[config.mk]
export PLATFORM = asap7
export DESIGN_NAME = mdu_seq
export DESIGN_NICKNAME = d
export VERILOG_FILES = /design/src/rtl/mdu_seq.sv
export SDC_FILE = /design/constraint.sdc
export NUM_CORES = 1
export LEC_CHECK = 0
export BUFFER_PORTS_ARGS = -buffer_cell BUFx2_ASAP7_75t_R
export CORE_MARGIN = 1.2
export CORE_UTILIZATION = 57
export CORNER = TC
export CTS_CLUSTER_SIZE = 20
export DETAILED_ROUTE_END_ITERATION = 12
export GPL_TIMING_DRIVEN = 0
export PLACE_DENSITY = 0.8
export RECOVER_POWER = 100
export SYNTH_ARGS = -nofsm -noshare
export SYNTH_HDL_FRONTEND = slang
export SYNTH_SLANG_ARGS = --single-unit
[constraint.sdc]
# times in ps, capacitances in fF
create_clock -name clk -period 660 [get_ports clk]
set_input_delay 66 -clock clk [delete_from_list [all_inputs] [get_ports clk]]
set_output_delay 66 -clock clk [all_outputs]
set_load 2 [all_outputs]
[src/rtl/mdu_seq.sv]
// mdu_seq: iterative RV32M multiply/divide unit with its own sequencer.
// Multiplies with a shift-add loop and divides with a restoring loop, one
// bit per cycle on operand magnitudes. A single FIX cycle then applies the
// sign correction and selects the result word. Divide-by-zero and signed
// overflow skip the loop and finish one cycle after the op is accepted.
module mdu_seq #(
   parameter int XLEN  = 32,
   parameter int CNT_W = 6
) (
   input  logic            clk,
   input  logic            rst,
   input  logic            start,
   input  logic [2:0]      mduop,
   input  logic [XLEN-1:0] opr_a,
   input  logic [XLEN-1:0] opr_b,
   input  logic            kill,
   output logic            stall,
   output logic            done,
   output logic [XLEN-1:0] res
);

   typedef enum logic [2:0] {
      S_IDLE = 3'd0,
      S_MUL  = 3'd1,
      S_DIV  = 3'd2,
      S_FIX  = 3'd3,
      S_DONE = 3'd4
   } state_e;

   localparam logic [2:0] OP_MUL    = 3'd0;
   localparam logic [2:0] OP_MULH   = 3'd1;
   localparam logic [2:0] OP_MULHSU = 3'd2;
   localparam logic [2:0] OP_MULHU  = 3'd3;
   localparam logic [2:0] OP_DIV    = 3'd4;
   localparam logic [2:0] OP_DIVU   = 3'd5;
   localparam logic [2:0] OP_REM    = 3'd6;
   localparam logic [2:0] OP_REMU   = 3'd7;

   localparam logic [CNT_W-1:0] CNT_LAST = CNT_W'(XLEN - 1);
   localparam logic [CNT_W-1:0] CNT_ONE  = {{(CNT_W-1){1'b0}}, 1'b1};
   localparam logic [XLEN-1:0]  INT_MIN  = {1'b1, {(XLEN-1){1'b0}}};

   // Two's-complement negation, wrapping modulo 2^XLEN.
   function automatic logic [XLEN-1:0] neg_w(input logic [XLEN-1:0] v);
      return ~v + {{(XLEN-1){1'b0}}, 1'b1};
   endfunction

   // Two's-complement negation of a double-width product.
   function automatic logic [2*XLEN-1:0] neg_dw(input logic [2*XLEN-1:0] v);
      return ~v + {{(2*XLEN-1){1'b0}}, 1'b1};
   endfunction

   state_e              state_q, state_d;
   logic [CNT_W-1:0]    cnt_q, cnt_d;
   logic [2:0]          op_q, op_d;
   logic [XLEN-1:0]     opa_q, opa_d;
   logic [XLEN-1:0]     opb_q, opb_d;
   logic                neg_a_q, neg_a_d;
   logic                neg_b_q, neg_b_d;
   logic [2*XLEN-1:0]   acc_q, acc_d;
   logic [XLEN:0]       rem_q, rem_d;
   logic [XLEN-1:0]     res_q, res_d;

   // Operand decode for the op presented in IDLE.
   logic                in_is_div, in_a_signed, in_b_signed;
   logic                in_neg_a, in_neg_b;
   logic [XLEN-1:0]     in_abs_a, in_abs_b;
   logic                in_div_zero, in_ovf, in_fast;
   logic [XLEN-1:0]     fast_res;

   assign in_is_div   = mduop[2];
   assign in_a_signed = (mduop == OP_MULH) || (mduop == OP_MULHSU) ||
                        (mduop == OP_DIV)  || (mduop == OP_REM);
   assign in_b_signed = (mduop == OP_MULH) || (mduop == OP_DIV) || (mduop == OP_REM);
   assign in_neg_a    = in_a_signed & opr_a[XLEN-1];
   assign in_neg_b    = in_b_signed & opr_b[XLEN-1];
   assign in_abs_a    = in_neg_a ? neg_w(opr_a) : opr_a;
   assign in_abs_b    = in_neg_b ? neg_w(opr_b) : opr_b;
   assign in_div_zero = in_is_div && (opr_b == {XLEN{1'b0}});
   // Only the signed forms (DIV, REM) have funct3 bit 0 clear.
   assign in_ovf      = in_is_div && !mduop[0] && (opr_a == INT_MIN) &&
                        (opr_b == {XLEN{1'b1}});
   assign in_fast     = in_div_zero || in_ovf;
   // funct3 bit 1 selects remainder over quotient for divides.
   assign fast_res    = in_div_zero ? (mduop[1] ? opr_a : {XLEN{1'b1}})
                                    : (mduop[1] ? {XLEN{1'b0}} : INT_MIN);

   // One multiply step: conditionally add the multiplicand into the high word.
   logic [XLEN:0]       mul_sum;
   assign mul_sum = {1'b0, acc_q[2*XLEN-1:XLEN]} +
                    (acc_q[0] ? {1'b0, opa_q} : {(XLEN+1){1'b0}});

   // One divide step: shift in the next dividend bit and trial-subtract.
   logic [XLEN+1:0]     div_shift, div_diff;
   logic                div_fits;
   assign div_shift = {rem_q, acc_q[XLEN-1]};
   assign div_diff  = div_shift - {2'b00, opb_q};
   assign div_fits  = !div_diff[XLEN+1];

   // Sign correction applied in FIX.
   logic [2*XLEN-1:0]   prod_fix;
   logic [XLEN-1:0]     quot_fix, rem_fix, fix_res;
   assign prod_fix = (neg_a_q ^ neg_b_q) ? neg_dw(acc_q) : acc_q;
   assign quot_fix = (neg_a_q ^ neg_b_q) ? neg_w(acc_q[XLEN-1:0]) : acc_q[XLEN-1:0];
   assign rem_fix  = neg_a_q ? neg_w(rem_q[XLEN-1:0]) : rem_q[XLEN-1:0];

   // Select the architectural result word for the latched op.
   always_comb begin
      fix_res = prod_fix[XLEN-1:0];
      case (op_q)
         OP_MUL:                       fix_res = prod_fix[XLEN-1:0];
         OP_MULH, OP_MULHSU, OP_MULHU: fix_res = prod_fix[2*XLEN-1:XLEN];
         OP_DIV, OP_DIVU:              fix_res = quot_fix;
         OP_REM, OP_REMU:              fix_res = rem_fix;
         default:                      fix_res = prod_fix[XLEN-1:0];
      endcase
   end

   // FSM state register.
   always_ff @(posedge clk) begin
      if (rst) begin
         state_q <= S_IDLE;
      end else begin
         state_q <= state_d;
      end
   end

   // FSM next-state logic; kill overrides every transition.
   always_comb begin
      state_d = state_q;
      if (kill) begin
         state_d = S_IDLE;
      end else begin
         case (state_q)
            S_IDLE: begin
               if (start) begin
                  if (in_fast) begin
                     state_d = S_DONE;
                  end else if (in_is_div) begin
                     state_d = S_DIV;
                  end else begin
                     state_d = S_MUL;
                  end
               end else begin
                  state_d = S_IDLE;
               end
            end
            S_MUL: begin
               if (cnt_q == CNT_LAST) begin
                  state_d = S_FIX;
               end else begin
                  state_d = S_MUL;
               end
            end
            S_DIV: begin
               if (cnt_q == CNT_LAST) begin
                  state_d = S_FIX;
               end else begin
                  state_d = S_DIV;
               end
            end
            S_FIX:   state_d = S_DONE;
            S_DONE:  state_d = S_IDLE;
            default: state_d = S_IDLE;
         endcase
      end
   end

   // FSM outputs: pipeline hold request and result-valid pulse.
   always_comb begin
      stall = 1'b0;
      done  = 1'b0;
      if (rst) begin
         stall = 1'b0;
      end else begin
         stall = ((state_q == S_IDLE) && start && !kill) ||
                 (state_q == S_MUL) || (state_q == S_DIV) || (state_q == S_FIX);
      end
      if (state_q == S_DONE) begin
         done = 1'b1;
      end else begin
         done = 1'b0;
      end
   end

   // Datapath next-state: operand capture, iteration steps and result write.
   always_comb begin
      cnt_d   = cnt_q;
      op_d    = op_q;
      opa_d   = opa_q;
      opb_d   = opb_q;
      neg_a_d = neg_a_q;
      neg_b_d = neg_b_q;
      acc_d   = acc_q;
      rem_d   = rem_q;
      res_d   = res_q;
      if (kill) begin
         cnt_d = {CNT_W{1'b0}};
      end else begin
         case (state_q)
            S_IDLE: begin
               if (start) begin
                  op_d    = mduop;
                  opa_d   = in_abs_a;
                  opb_d   = in_abs_b;
                  neg_a_d = in_neg_a;
                  neg_b_d = in_neg_b;
                  cnt_d   = {CNT_W{1'b0}};
                  rem_d   = {(XLEN+1){1'b0}};
                  // Low word holds the multiplier or the dividend being shifted out.
                  acc_d   = {{XLEN{1'b0}}, (in_is_div ? in_abs_a : in_abs_b)};
                  if (in_fast) begin
                     res_d = fast_res;
                  end else begin
                     res_d = res_q;
                  end
               end else begin
                  cnt_d = cnt_q;
               end
            end
            S_MUL: begin
               acc_d = {mul_sum, acc_q[XLEN-1:1]};
               cnt_d = cnt_q + CNT_ONE;
            end
            S_DIV: begin
               if (div_fits) begin
                  rem_d = div_diff[XLEN:0];
                  acc_d = {acc_q[2*XLEN-1:XLEN], acc_q[XLEN-2:0], 1'b1};
               end else begin
                  rem_d = div_shift[XLEN:0];
                  acc_d = {acc_q[2*XLEN-1:XLEN], acc_q[XLEN-2:0], 1'b0};
               end
               cnt_d = cnt_q + CNT_ONE;
            end
            S_FIX: begin
               res_d = fix_res;
               cnt_d = {CNT_W{1'b0}};
            end
            S_DONE: begin
               cnt_d = {CNT_W{1'b0}};
            end
            default: begin
               cnt_d = {CNT_W{1'b0}};
            end
         endcase
      end
   end

   // Datapath registers.
   always_ff @(posedge clk) begin
      if (rst) begin
         cnt_q   <= {CNT_W{1'b0}};
         op_q    <= 3'd0;
         opa_q   <= {XLEN{1'b0}};
         opb_q   <= {XLEN{1'b0}};
         neg_a_q <= 1'b0;
         neg_b_q <= 1'b0;
         acc_q   <= {(2*XLEN){1'b0}};
         rem_q   <= {(XLEN+1){1'b0}};
         res_q   <= {XLEN{1'b0}};
      end else begin
         cnt_q   <= cnt_d;
         op_q    <= op_d;
         opa_q   <= opa_d;
         opb_q   <= opb_d;
         neg_a_q <= neg_a_d;
         neg_b_q <= neg_b_d;
         acc_q   <= acc_d;
         rem_q   <= rem_d;
         res_q   <= res_d;
      end
   end

   assign res = res_q;

endmodule
==> flow_summary.json, run 1 <==
{
  "clockRootBuffer": "BUFx8",
  "ios": 105,
  "period_needed_ps": 624,
  "tightest_slew_ps": 102,
  "crit_fanout": 19,
  "clock-sinks": 207,
  "critPathTopFamily": "compound AO/OA/AOI/OAI gates",
  "antennaDiodeCount": 0,
  "finalCritPeriodShare_pct": 94.5,
  "seq_area_frac_synth_pct": 21.1,
  "criticalPathCategory": "register to register",
  "synth_area_leaders": "DFFHQNx1, XNOR2x2, OA211x2, BUFx2, AO21x1",
  "dr_wl_m4_um": 1660,
  "vias_per_cell": 9.14,
  "clk_pin_slew_ps": 16,
  "port_buffers": 101,
  "place_area_sq_um": 299,
  "drtAntennaViolNets": 0,
  "area_delta_synth_final_pct": 6.44,
  "syn-cell-area_sq_um": 286,
  "synth_top_area_share_pct": 21.1,
  "synth_cell_type_count": 42,
  "die-width_um": 24.8,
  "m2_length_um": 2740,
  "grt_pass1_vias": 21200,
  "path_common_cell": "AO21x1",
  "slew_headroom_pct": 68.1,
  "maxCapViolations": 0,
  "dr.pass1.iters": 5,
  "cts_tree": "done",
  "die_h_um": 24.8,
  "hold_violations": 0,
  "syn-num-nets": 2471,
  "final_util_pct": 61.6,
  "grt_pass1_wl_um": 12300,
  "coreArea_sq_um": 495,
  "ir_worst_vdd_mv": 1.99,
  "clock_skew_ps": 7.83,
  "cts-hold-fix-buffers": 0,
  "fmax_mhz": 1600,
  "dr_total_vias": 24500,
  "clock_path_buffers": 3,
  "crit_chain": "BUFx3 -> BUFx6f -> BUFx10 -> NOR2x1 -> FAx1 -> AO21x1 -> AO221x1 -> AO211x2 -> AO33x2 -> OA22x2 -> OA21x2 -> OAI21x1 -> AO21x1 -> XNOR2x2 -> OR4x1 -> NAND2x1",
  "cts_buffers": 15,
  "p_per_area_mw_per_mm2": 3740,
  "routed_wl_um": 8530,
  "synth_ff_type": "DFFHQNx1",
  "layout.nets": 2589,
  "grt_max_degree": 21,
  "ys_top_cells_by_count": "INVx1, BUFx2, DFFHQNx1, XNOR2x2, AO21x1",
  "yosysWarnings": 1,
  "synth_area_leader_cell": "DFFHQNx1",
  "track_usage_pct": 16.0,
  "cp_data_required_time_ps": 727,
  "grt_overflow_total": 0,
  "cp-start-kind": "register",
  "rsz0062_at_grt": "false",
  "drv_slew": 0,
  "hold_path_class": "primary input to register",
  "clk_latency_ps": 86,
  "cpMaxStageDelayCell": "DFFHQNx1",
  "netlist_instances": 2398,
  "multi_input_area_sq_um": 200,
  "drc": 0,
  "status": "finished clean",
  "path_buf_inv": 3,
  "start_util_pct": 57.9,
  "async_flop_share_pct": 0,
  "routedWlPerCell_um": 3.18,
  "die_area_sq_um": 616,
  "seq_area_sq_um": 60.4,
  "syn_avg_cell_area_sq_um": 0.119,
  "post-synth-top-count-cell": "INVx1",
  "fin_area_sq_um": 305,
  "ctsHtreeMaxLevel": 1,
  "gp_congestion": 0.713,
  "critPathMaxStageDelay_ps": 48,
  "fillers": 2595,
  "drt_iter0_markers": 694,
  "p_leak_nw": 302,
  "dr_wl_m3_um": 3720,
  "dr.max_layer_used": "M6",
  "setup_viol": 0,
  "drive_above_1_share_pct": 46.4,
  "worstPathArrival_ps": 691,
  "row_count": 82,
  "place_hpwl_um": 6940,
  "end_kind": "register",
  "synth_seq_cells": 207
}
placed cells by master (no fill, tap or decap), types with 14 or more instances in the layout:
cell type / netlist / final
AND2x2: 135 / 136
AND3x1: 87 / 87
AND4x1: 43 / 43
AND5x1: 21 / 21
AO21x1: 163 / 164
AO221x1: 47 / 47
AO222x2: 14 / 14
AO32x1: 43 / 43
AOI211x1: 19 / 19
AOI21x1: 43 / 43
BUFx2: 207 / 306
DFFHQNx1: 207 / 207
INVx1: 234 / 234
MAJx2: 42 / 42
NAND2x1: 122 / 123
NOR2x1: 78 / 78
OA211x2: 139 / 139
OA21x2: 104 / 104
OA222x2: 32 / 32
OAI21x1: 55 / 55
OAI22x1: 31 / 31
OR2x2: 74 / 74
OR3x1: 92 / 92
OR4x1: 30 / 30
XNOR2x2: 200 / 200
XOR2x2: 70 / 70
flip-flops by register name, indices dropped and copies added (netlist names), 3 cells and up:
register,cells
cnt_q,6
state_q,3
acc_q,64
opa_q,32
rem_q,33
op_q,3
opb_q,32
res,32
cell type report:
type / instances / share of cell area [%]
clock inverters: 1 / 0.0478
clock buffers: 22 / 2.00
repair buffers: 104 / 2.49
inverters: 234 / 3.36
well taps: 164 / 1.57
plain buffers: 207 / 5.02
flip-flops and latches: 207 / 19.8
multi-input cells: 1747 / 65.7
per-stage QoR:
step	total power, mW	cells	hold slack [ps]	setup slack, ps	TNS (ps)
after floorplan	0.724	2398	56.4	0.812	0
after CTS	1.13	2684	22.7	4.49	0
after global routing	1.16	2686	23.0	27.1	0
after global placement	0.793	2663	58.4	-92.4	-514
final	1.14	2686	24.3	36.3	0
after detailed placement	0.796	2663	58.6	-99.7	-588
metal layers:
metal	GRT usage [%]	vias up
M1	-	8750
M2	37.0	13000
M3	29.6	2504
M4	7.23	259
M5	4.57	19
M6	0.161	0
M7	0	-
cell families (layout without fill, tap and decap cells):
kind of cell,count (synthesis),count (layout),share of synthesized area [%]
buffers and inverters,444,568,8.93
AND/OR/NAND/NOR,703,703,22.4
flip-flops,207,207,21.1
AO/OA/AOI/OAI,730,730,30.4
XOR/XNOR,270,270,15.1
adder cells (fa/ha/maj),44,44,2.07
worst register-to-register path, stage by stage (launching register included):
cell	delay, ps
DFFHQNx1	48
BUFx3	34
BUFx6f	54
BUFx10	45
NOR2x1	24
FAx1	43
AO21x1	35
AO221x1	37
AO211x2	28
AO33x2	45
OA22x2	34
OA21x2	31
OAI21x1	29
AO21x1	27
XNOR2x2	38
OR4x1	40
NAND2x1	15
worst paths after layout:
| path | from | endpoint | slack [ps] | depth (start not counted) |
|---|---|---|---|---|
| worst min-delay path | mduop[0] | op_q[0]$_SDFFE_PP0P_ | 24 | 2 |
| worst max register to register | acc_q[0]$_SDFFE_PP0P_ | acc_q[55]$_SDFFE_PP0P_ | 36 | 16 |
| worst min register to register | res[1]$_SDFFE_PP0P_ | res[1]$_SDFFE_PP0P_ | 59 | 1 |
| worst max-delay path | acc_q[0]$_SDFFE_PP0P_ | acc_q[55]$_SDFFE_PP0P_ | 36 | 16 |
power by group:
part / switching [mW] / internal [mW]
logic: 0.196 / 0.184
registers: 0.0217 / 0.394
clock network: 0.146 / 0.196
what timing repair did:
action,CTS,global route
endpoints found under the setup margin,10,2
resized for setup,6,2
setup buffers,0,3
pin swaps,1,2
Note: power is estimated with default switching activity, not from simulation.
==> inputs of run 2 (changes only) <==
--- a/config.mk
+++ b/config.mk
@@ -13,7 +13,7 @@
 export DETAILED_ROUTE_END_ITERATION = 12
 export GPL_TIMING_DRIVEN = 0
 export PLACE_DENSITY = 0.8
-export RECOVER_POWER = 100
+export RECOVER_POWER = 50
 export SYNTH_ARGS = -nofsm -noshare
 export SYNTH_HDL_FRONTEND = slang
 export SYNTH_SLANG_ARGS = --single-unit
==> run 2 against run 1 <==
Compared with the run above:
- utilization is essentially flat
- combinational power is essentially flat
- critical path depth is the same
- maximum frequency shrank 0.42%
- final area is essentially flat
- global-route usage is the same
- register-to-register slack lost 3 ps
- worst setup slack lost 2.6 ps
- die area is the same
- critical path type unchanged
==> flow_summary.json, run 2 (synthesis gave the netlist of run 1 again) <==
{
  "status": "finished clean",
  "die-width_um": 24.8,
  "cp-start-kind": "register",
  "clock_path_buffers": 3,
  "criticalPathCategory": "register to register",
  "maxCapViolations": 0,
  "dr_total_vias": 24500,
  "largest_reg_flops": 64,
  "vias_per_cell": 9.13,
  "worstPathArrival_ps": 693,
  "crit_start": "acc_q[0]$_SDFFE_PP0P_",
  "row_count": 82,
  "p_per_area_mw_per_mm2": 3730,
  "grt_overflow_total": 0,
  "grt_pass1_wl_um": 12300,
  "finalNonFillerCells": 2686,
  "cts-hold-fix-buffers": 0,
  "top_register": "acc_q",
  "cts_tree": "done",
  "routed_wl_um": 8540,
  "reg_top3": "acc_q (64), rem_q (33)",
  "routedWlPerCell_um": 3.18,
  "cp_data_required_time_ps": 727,
  "final_util_pct": 61.7,
  "place_area_sq_um": 299,
  "dr.pass1.iters": 5,
  "seq_area_sq_um": 60.4,
  "fmax_mhz": 1600,
  "grt_max_degree": 21,
  "place_hpwl_um": 6940,
  "gp_congestion": 0.713,
  "rsz0062_at_grt": "false",
  "die_area_sq_um": 616,
  "clk_pin_slew_ps": 16,
  "setup_viol": 0,
  "drive_above_1_share_pct": 46.4,
  "slew_headroom_pct": 68.0,
  "layout_common_cells": "BUFx2, INVx1, DFFHQNx1, XNOR2x2, AO21x1",
  "setup-tns-final_ps": 0,
  "drt_iter0_markers": 729,
  "period_needed_ps": 626,
  "clock_skew_ps": 7.77,
  "multi_input_area_sq_um": 201,
  "ctsHtreeMaxLevel": 1,
  "port_buffers": 101,
  "drtAntennaViolNets": 0,
  "worstReg2RegEnd": "acc_q[55]$_SDFFE_PP0P_",
  "rr_worst_depth": 16,
  "fin_area_sq_um": 305,
  "fillers": 2591,
  "ios": 105,
  "coreArea_sq_um": 495,
  "area_delta_synth_final_pct": 6.51,
  "die_h_um": 24.8,
  "drv_slew": 0,
  "clock-sinks": 207,
  "dp.cells": 2663,
  "finalCritPeriodShare_pct": 94.9,
  "r2r-start": "acc_q[0]$_SDFFE_PP0P_",
  "antennaDiodeCount": 0,
  "crit_fanout": 19,
  "ir_worst_vdd_mv": 1.99,
  "clockRootBuffer": "BUFx8",
  "layout.nets": 2589,
  "clk_latency_ps": 86,
  "final_common_cell": "BUFx2",
  "end_kind": "register",
  "r2r_setup_slack_ps": 34,
  "grt_pass1_vias": 21200,
  "start_util_pct": 57.9,
  "track_usage_pct": 16.0,
  "p_leak_nw": 303,
  "hold_violations": 0,
  "tightest_slew_ps": 102,
  "cts_buffers": 15,
  "endpoint": "acc_q[55]$_SDFFE_PP0P_",
  "hold_path_class": "primary input to register",
  "drc": 0
}
## run 2: changes by cell type in the layout (fill, tap and decap cells not counted)
cell	delta
AO21x1	-1
AO21x2	+1
BUFx3	+4
AND2x2	-1
AND2x4	+1
BUFx2	-4
NAND2x2	+1
NAND2x1	-1
## run 2: repair_timing
item,CTS,global route
resized for setup,6,2
cloned,0,0
pin swaps,1,2
setup buffers,0,3
setup endpoints to repair,10,2
## run 2: how the worst min path moves through the flow
stage                          from              endpoint  slack (ps)  cells past startpoint
6_report                   mduop[0]  op_q[0]$_SDFFE_PP0P_          25                      2
5_1_grt                    mduop[0]  op_q[0]$_SDFFE_PP0P_          23                      2
4_1_cts                    mduop[0]  op_q[0]$_SDFFE_PP0P_          23                      2
3_5_place_dp    res[1]$_SDFFE_PP0P_   res[1]$_SDFFE_PP0P_          59                      1
3_3_place_gp   res[22]$_SDFFE_PP0P_  res[22]$_SDFFE_PP0P_          58                      1
2_1_floorplan   res[0]$_SDFFE_PP0P_   res[0]$_SDFFE_PP0P_          56                      1
## run 2: layout make-up
class / count / share of cell area (%)
timing repair buffer: 104 / 2.50
buffer: 207 / 5.03
multi-input combinational: 1747 / 65.7
tap: 164 / 1.57
sequential: 207 / 19.8
inverter: 234 / 3.35
clock buffer: 22 / 2.00
clock inverter: 1 / 0.0478
## run 2: routing by layer
layer  up-vias  wire length (um)  global-route usage (%)
M7           -                 0                       0
M6           0                37                   0.161
M5          30               388                    4.57
M4         263              1650                    7.23
M3        2424              3720                    29.6
M2       13100              2740                    37.0
M1        8750                 -                       -
## run 2: metrics by stage
stage | hold slack, ps | setup slack (ps) | total power, mW
finish | 25.2 | 33.6 | 1.14
global route | 23.0 | 25.4 | 1.16
CTS | 22.7 | 4.49 | 1.13
detailed placement | 58.6 | -99.7 | 0.796
global placement | 58.4 | -92.4 | 0.793
floorplan | 56.4 | 0.812 | 0.724
## run 2: power by group
part           switching, mW  internal, mW  total, mW
clock network          0.146         0.196      0.343
logic                  0.196         0.184      0.380
registers             0.0216         0.394      0.416
total                  0.364         0.775       1.14
## run 2: critical path, cell delays in order (launching register included)
cell      delay (ps)
DFFHQNx1          49
BUFx3             34
BUFx6f            41
BUFx10            40
NOR2x1            21
FAx1              43
AO21x1            34
AO221x1           36
AO211x2           27
AO33x2            45
OA22x2            33
OA21x2            31
OAI21x1           29
AO21x1            26
XNOR2x2           38
OR4x1             40
NAND2x1           15
==> inputs of run 3 (changes only) <==
==> config.mk (replaced) <==
export PLATFORM = asap7
export DESIGN_NAME = mdu_seq
export DESIGN_NICKNAME = d
export VERILOG_FILES = /design/src/rtl/mdu_seq.sv
export SDC_FILE = /design/constraint.sdc
export NUM_CORES = 1
export LEC_CHECK = 0
export BUFFER_PORTS_ARGS = -buffer_cell BUFx3_ASAP7_75t_R
export CORE_MARGIN = 1.2
export CORE_UTILIZATION = 52
export CORNER = TC
export CTS_CLUSTER_SIZE = 20
export DETAILED_ROUTE_END_ITERATION = 12
export GPL_TIMING_DRIVEN = 0
export PLACE_DENSITY = 0.74
export RECOVER_POWER = 50
export SYNTH_ARGS = -nofsm -noshare
export SYNTH_HDL_FRONTEND = slang
export SYNTH_SLANG_ARGS = --single-unit
==> run 3 against run 2 <==
Compared with the run above:
- worst setup slack worse by 17 ps
- via count up 0.32%
- clock-buffer cell count up 1
- combinational power up 1%
- final area up 0.29%
- register-to-register slack worse by 17 ps
- clock power down 4%
- utilization down 5.3 points
- maximum frequency down 2.6%
- sequential share of layout area down 0.057 points
- largest power group unchanged
==> flow_summary.json, run 3 (synthesis gave the netlist of run 1 again) <==
{
  "status": "finished clean",
  "maxCapViolations": 0,
  "cts_tree": "done",
  "track_usage_pct": 15.0,
  "grt_max_degree": 21,
  "start_util_pct": 52.8,
  "hold_path_class": "primary input to register",
  "crit_fanout": 19,
  "dr.pass1.iters": 6,
  "holdPathEnd": "op_q[0]$_SDFFE_PP0P_",
  "drc": 0,
  "power_mw": 1.13,
  "finalCritPeriodShare_pct": 97.5,
  "rsz0062_at_grt": "false",
  "gp_congestion": 0.687,
  "largest_reg_flops": 64,
  "cp_data_required_time_ps": 730,
  "top_register": "acc_q",
  "drtAntennaViolNets": 0,
  "die-width_um": 25.9,
  "routed_wl_um": 8710,
  "clockRootBuffer": "BUFx8",
  "p_leak_nw": 304,
  "clkPwrFrac_pct": 29.1,
  "r2r-start": "acc_q[0]$_SDFFE_PP0P_",
  "p_per_area_mw_per_mm2": 3680,
  "cts-hold-fix-buffers": 0,
  "r2r_setup_slack_ps": 17,
  "setup_viol": 0,
  "power.switching_mw": 0.365,
  "layout_common_cells": "BUFx2, INVx1, DFFHQNx1, XNOR2x2, AO21x1",
  "power_frac_seq_pct": 36.9,
  "layout.nets": 2589,
  "hold_depth": 2,
  "intPower_mw": 0.762,
  "port_buffers": 101,
  "worstPathArrival_ps": 713,
  "tightest_slew_ps": 90.3,
  "place_hpwl_um": 7060,
  "grt_pass1_wl_um": 12500,
  "ir_worst_vdd_mv": 1.64,
  "clock-sinks": 207,
  "ctsHtreeMaxLevel": 1,
  "final_util_pct": 56.4,
  "die_h_um": 25.9,
  "grt_pass1_vias": 20900,
  "routedWlPerCell_um": 3.23,
  "clock_skew_ps": 8.23,
  "slew_headroom_pct": 71.8,
  "drive_above_1_share_pct": 46.5,
  "dr_total_vias": 24600,
  "die_area_sq_um": 669,
  "drt_iter0_markers": 624,
  "area_delta_synth_final_pct": 6.81,
  "min_from": "mduop[0]",
  "ios": 105,
  "sw_frac_of_total_pct": 32.4,
  "antennaDiodeCount": 0,
  "fmax_mhz": 1550,
  "vias_per_cell": 9.13,
  "hold_violations": 0,
  "clk_latency_ps": 85,
  "combPwrFrac_pct": 34.1,
  "grt_overflow_total": 0,
  "worstReg2RegEnd": "acc_q[55]$_SDFFE_PP0P_",
  "end_kind": "register",
  "clk_pin_slew_ps": 20,
  "row_count": 86,
  "drv_slew": 0,
  "cts_buffers": 15,
  "cp-start-kind": "register",
  "criticalPathCategory": "register to register",
  "reg_top3": "acc_q (64), rem_q (33)",
  "coreArea_sq_um": 543,
  "rr_worst_depth": 17,
  "period_needed_ps": 643,
  "final_common_cell": "BUFx2",
  "clock_path_buffers": 3
}
## run 3: worst max-delay path by stage
| stage | start | endpoint | slack [ps] |
|---|---|---|---|
| after floorplan | acc_q[0]$_SDFFE_PP0P_ | acc_q[55]$_SDFFE_PP0P_ | 0.8 |
| after global placement | acc_q[0]$_SDFFE_PP0P_ | acc_q[55]$_SDFFE_PP0P_ | -91 |
| after detailed placement | acc_q[0]$_SDFFE_PP0P_ | acc_q[55]$_SDFFE_PP0P_ | -97 |
| after CTS | acc_q[0]$_SDFFE_PP0P_ | acc_q[55]$_SDFFE_PP0P_ | 7 |
| after global routing | acc_q[0]$_SDFFE_PP0P_ | acc_q[55]$_SDFFE_PP0P_ | 2 |
| final | acc_q[0]$_SDFFE_PP0P_ | acc_q[55]$_SDFFE_PP0P_ | 17 |
## run 3: layout make-up
class                           count  area, sq um
Inverter                          234         10.2
Multi-Input combinational cell   1747          201
Tap cell                          172         5.02
Buffer                            208         15.4
Clock inverter                      2        0.219
Clock buffer                       23         5.72
Timing Repair Buffer              103         8.50
Sequential cell                   207         60.4
Fill cell                        2855          237
## run 3: metrics by stage
step,cell area [sq um],worst slack (ps),hold slack [ps],setup TNS (ps),cells
after floorplan,287,0.812,56.4,0,2398
after global placement,300,-90.9,58.5,-499,2671
after detailed placement,300,-97.1,58.0,-564,2671
after CTS,306,6.51,18.2,0,2694
after global routing,306,1.75,17.5,0,2696
final,306,16.7,18.2,0,2696
## run 3: worst max-delay path, cell delays in order (launching register included)
cell and delay (ps):
DFFHQNx1 49, BUFx3 33, BUFx6f 37, BUFx2 38, BUFx10 42, NOR2x1 19
FAx1 39, AO21x1 33, AO221x1 35, AO211x2 27, AO33x2 45, OA22x2 33
OA21x2 31, OAI21x1 26, AO21x1 25, XNOR2x2 38, OR4x1 40, NAND2x1 14
## run 3: timing repair
action / CTS / global route
hold endpoints to repair: 0 / 0
setup buffers: 0 / 2
cloned: 0 / 0
resized for setup: 6 / 2
setup endpoints to repair: 10 / 2
pin swaps: 0 / 2
## run 3: routing by layer
metal	up-vias	global-route usage [%]	wire length, um
M7	-	0	3
M6	6	0	5
M5	16	4.54	390
M4	235	6.73	1550
M3	2300	27.2	3760
M2	13300	35.1	2990
M1	8752	-	-
## run 3: power by group through the flow
stage          registers [mW]  logic [mW]  clock network [mW]
2_1_floorplan           0.422       0.302                   0
3_3_place_gp            0.426       0.371                   0
3_5_place_dp            0.427       0.374                   0
4_1_cts                 0.416       0.375               0.327
5_1_grt                 0.416       0.392               0.339
6_report                0.416       0.384               0.328
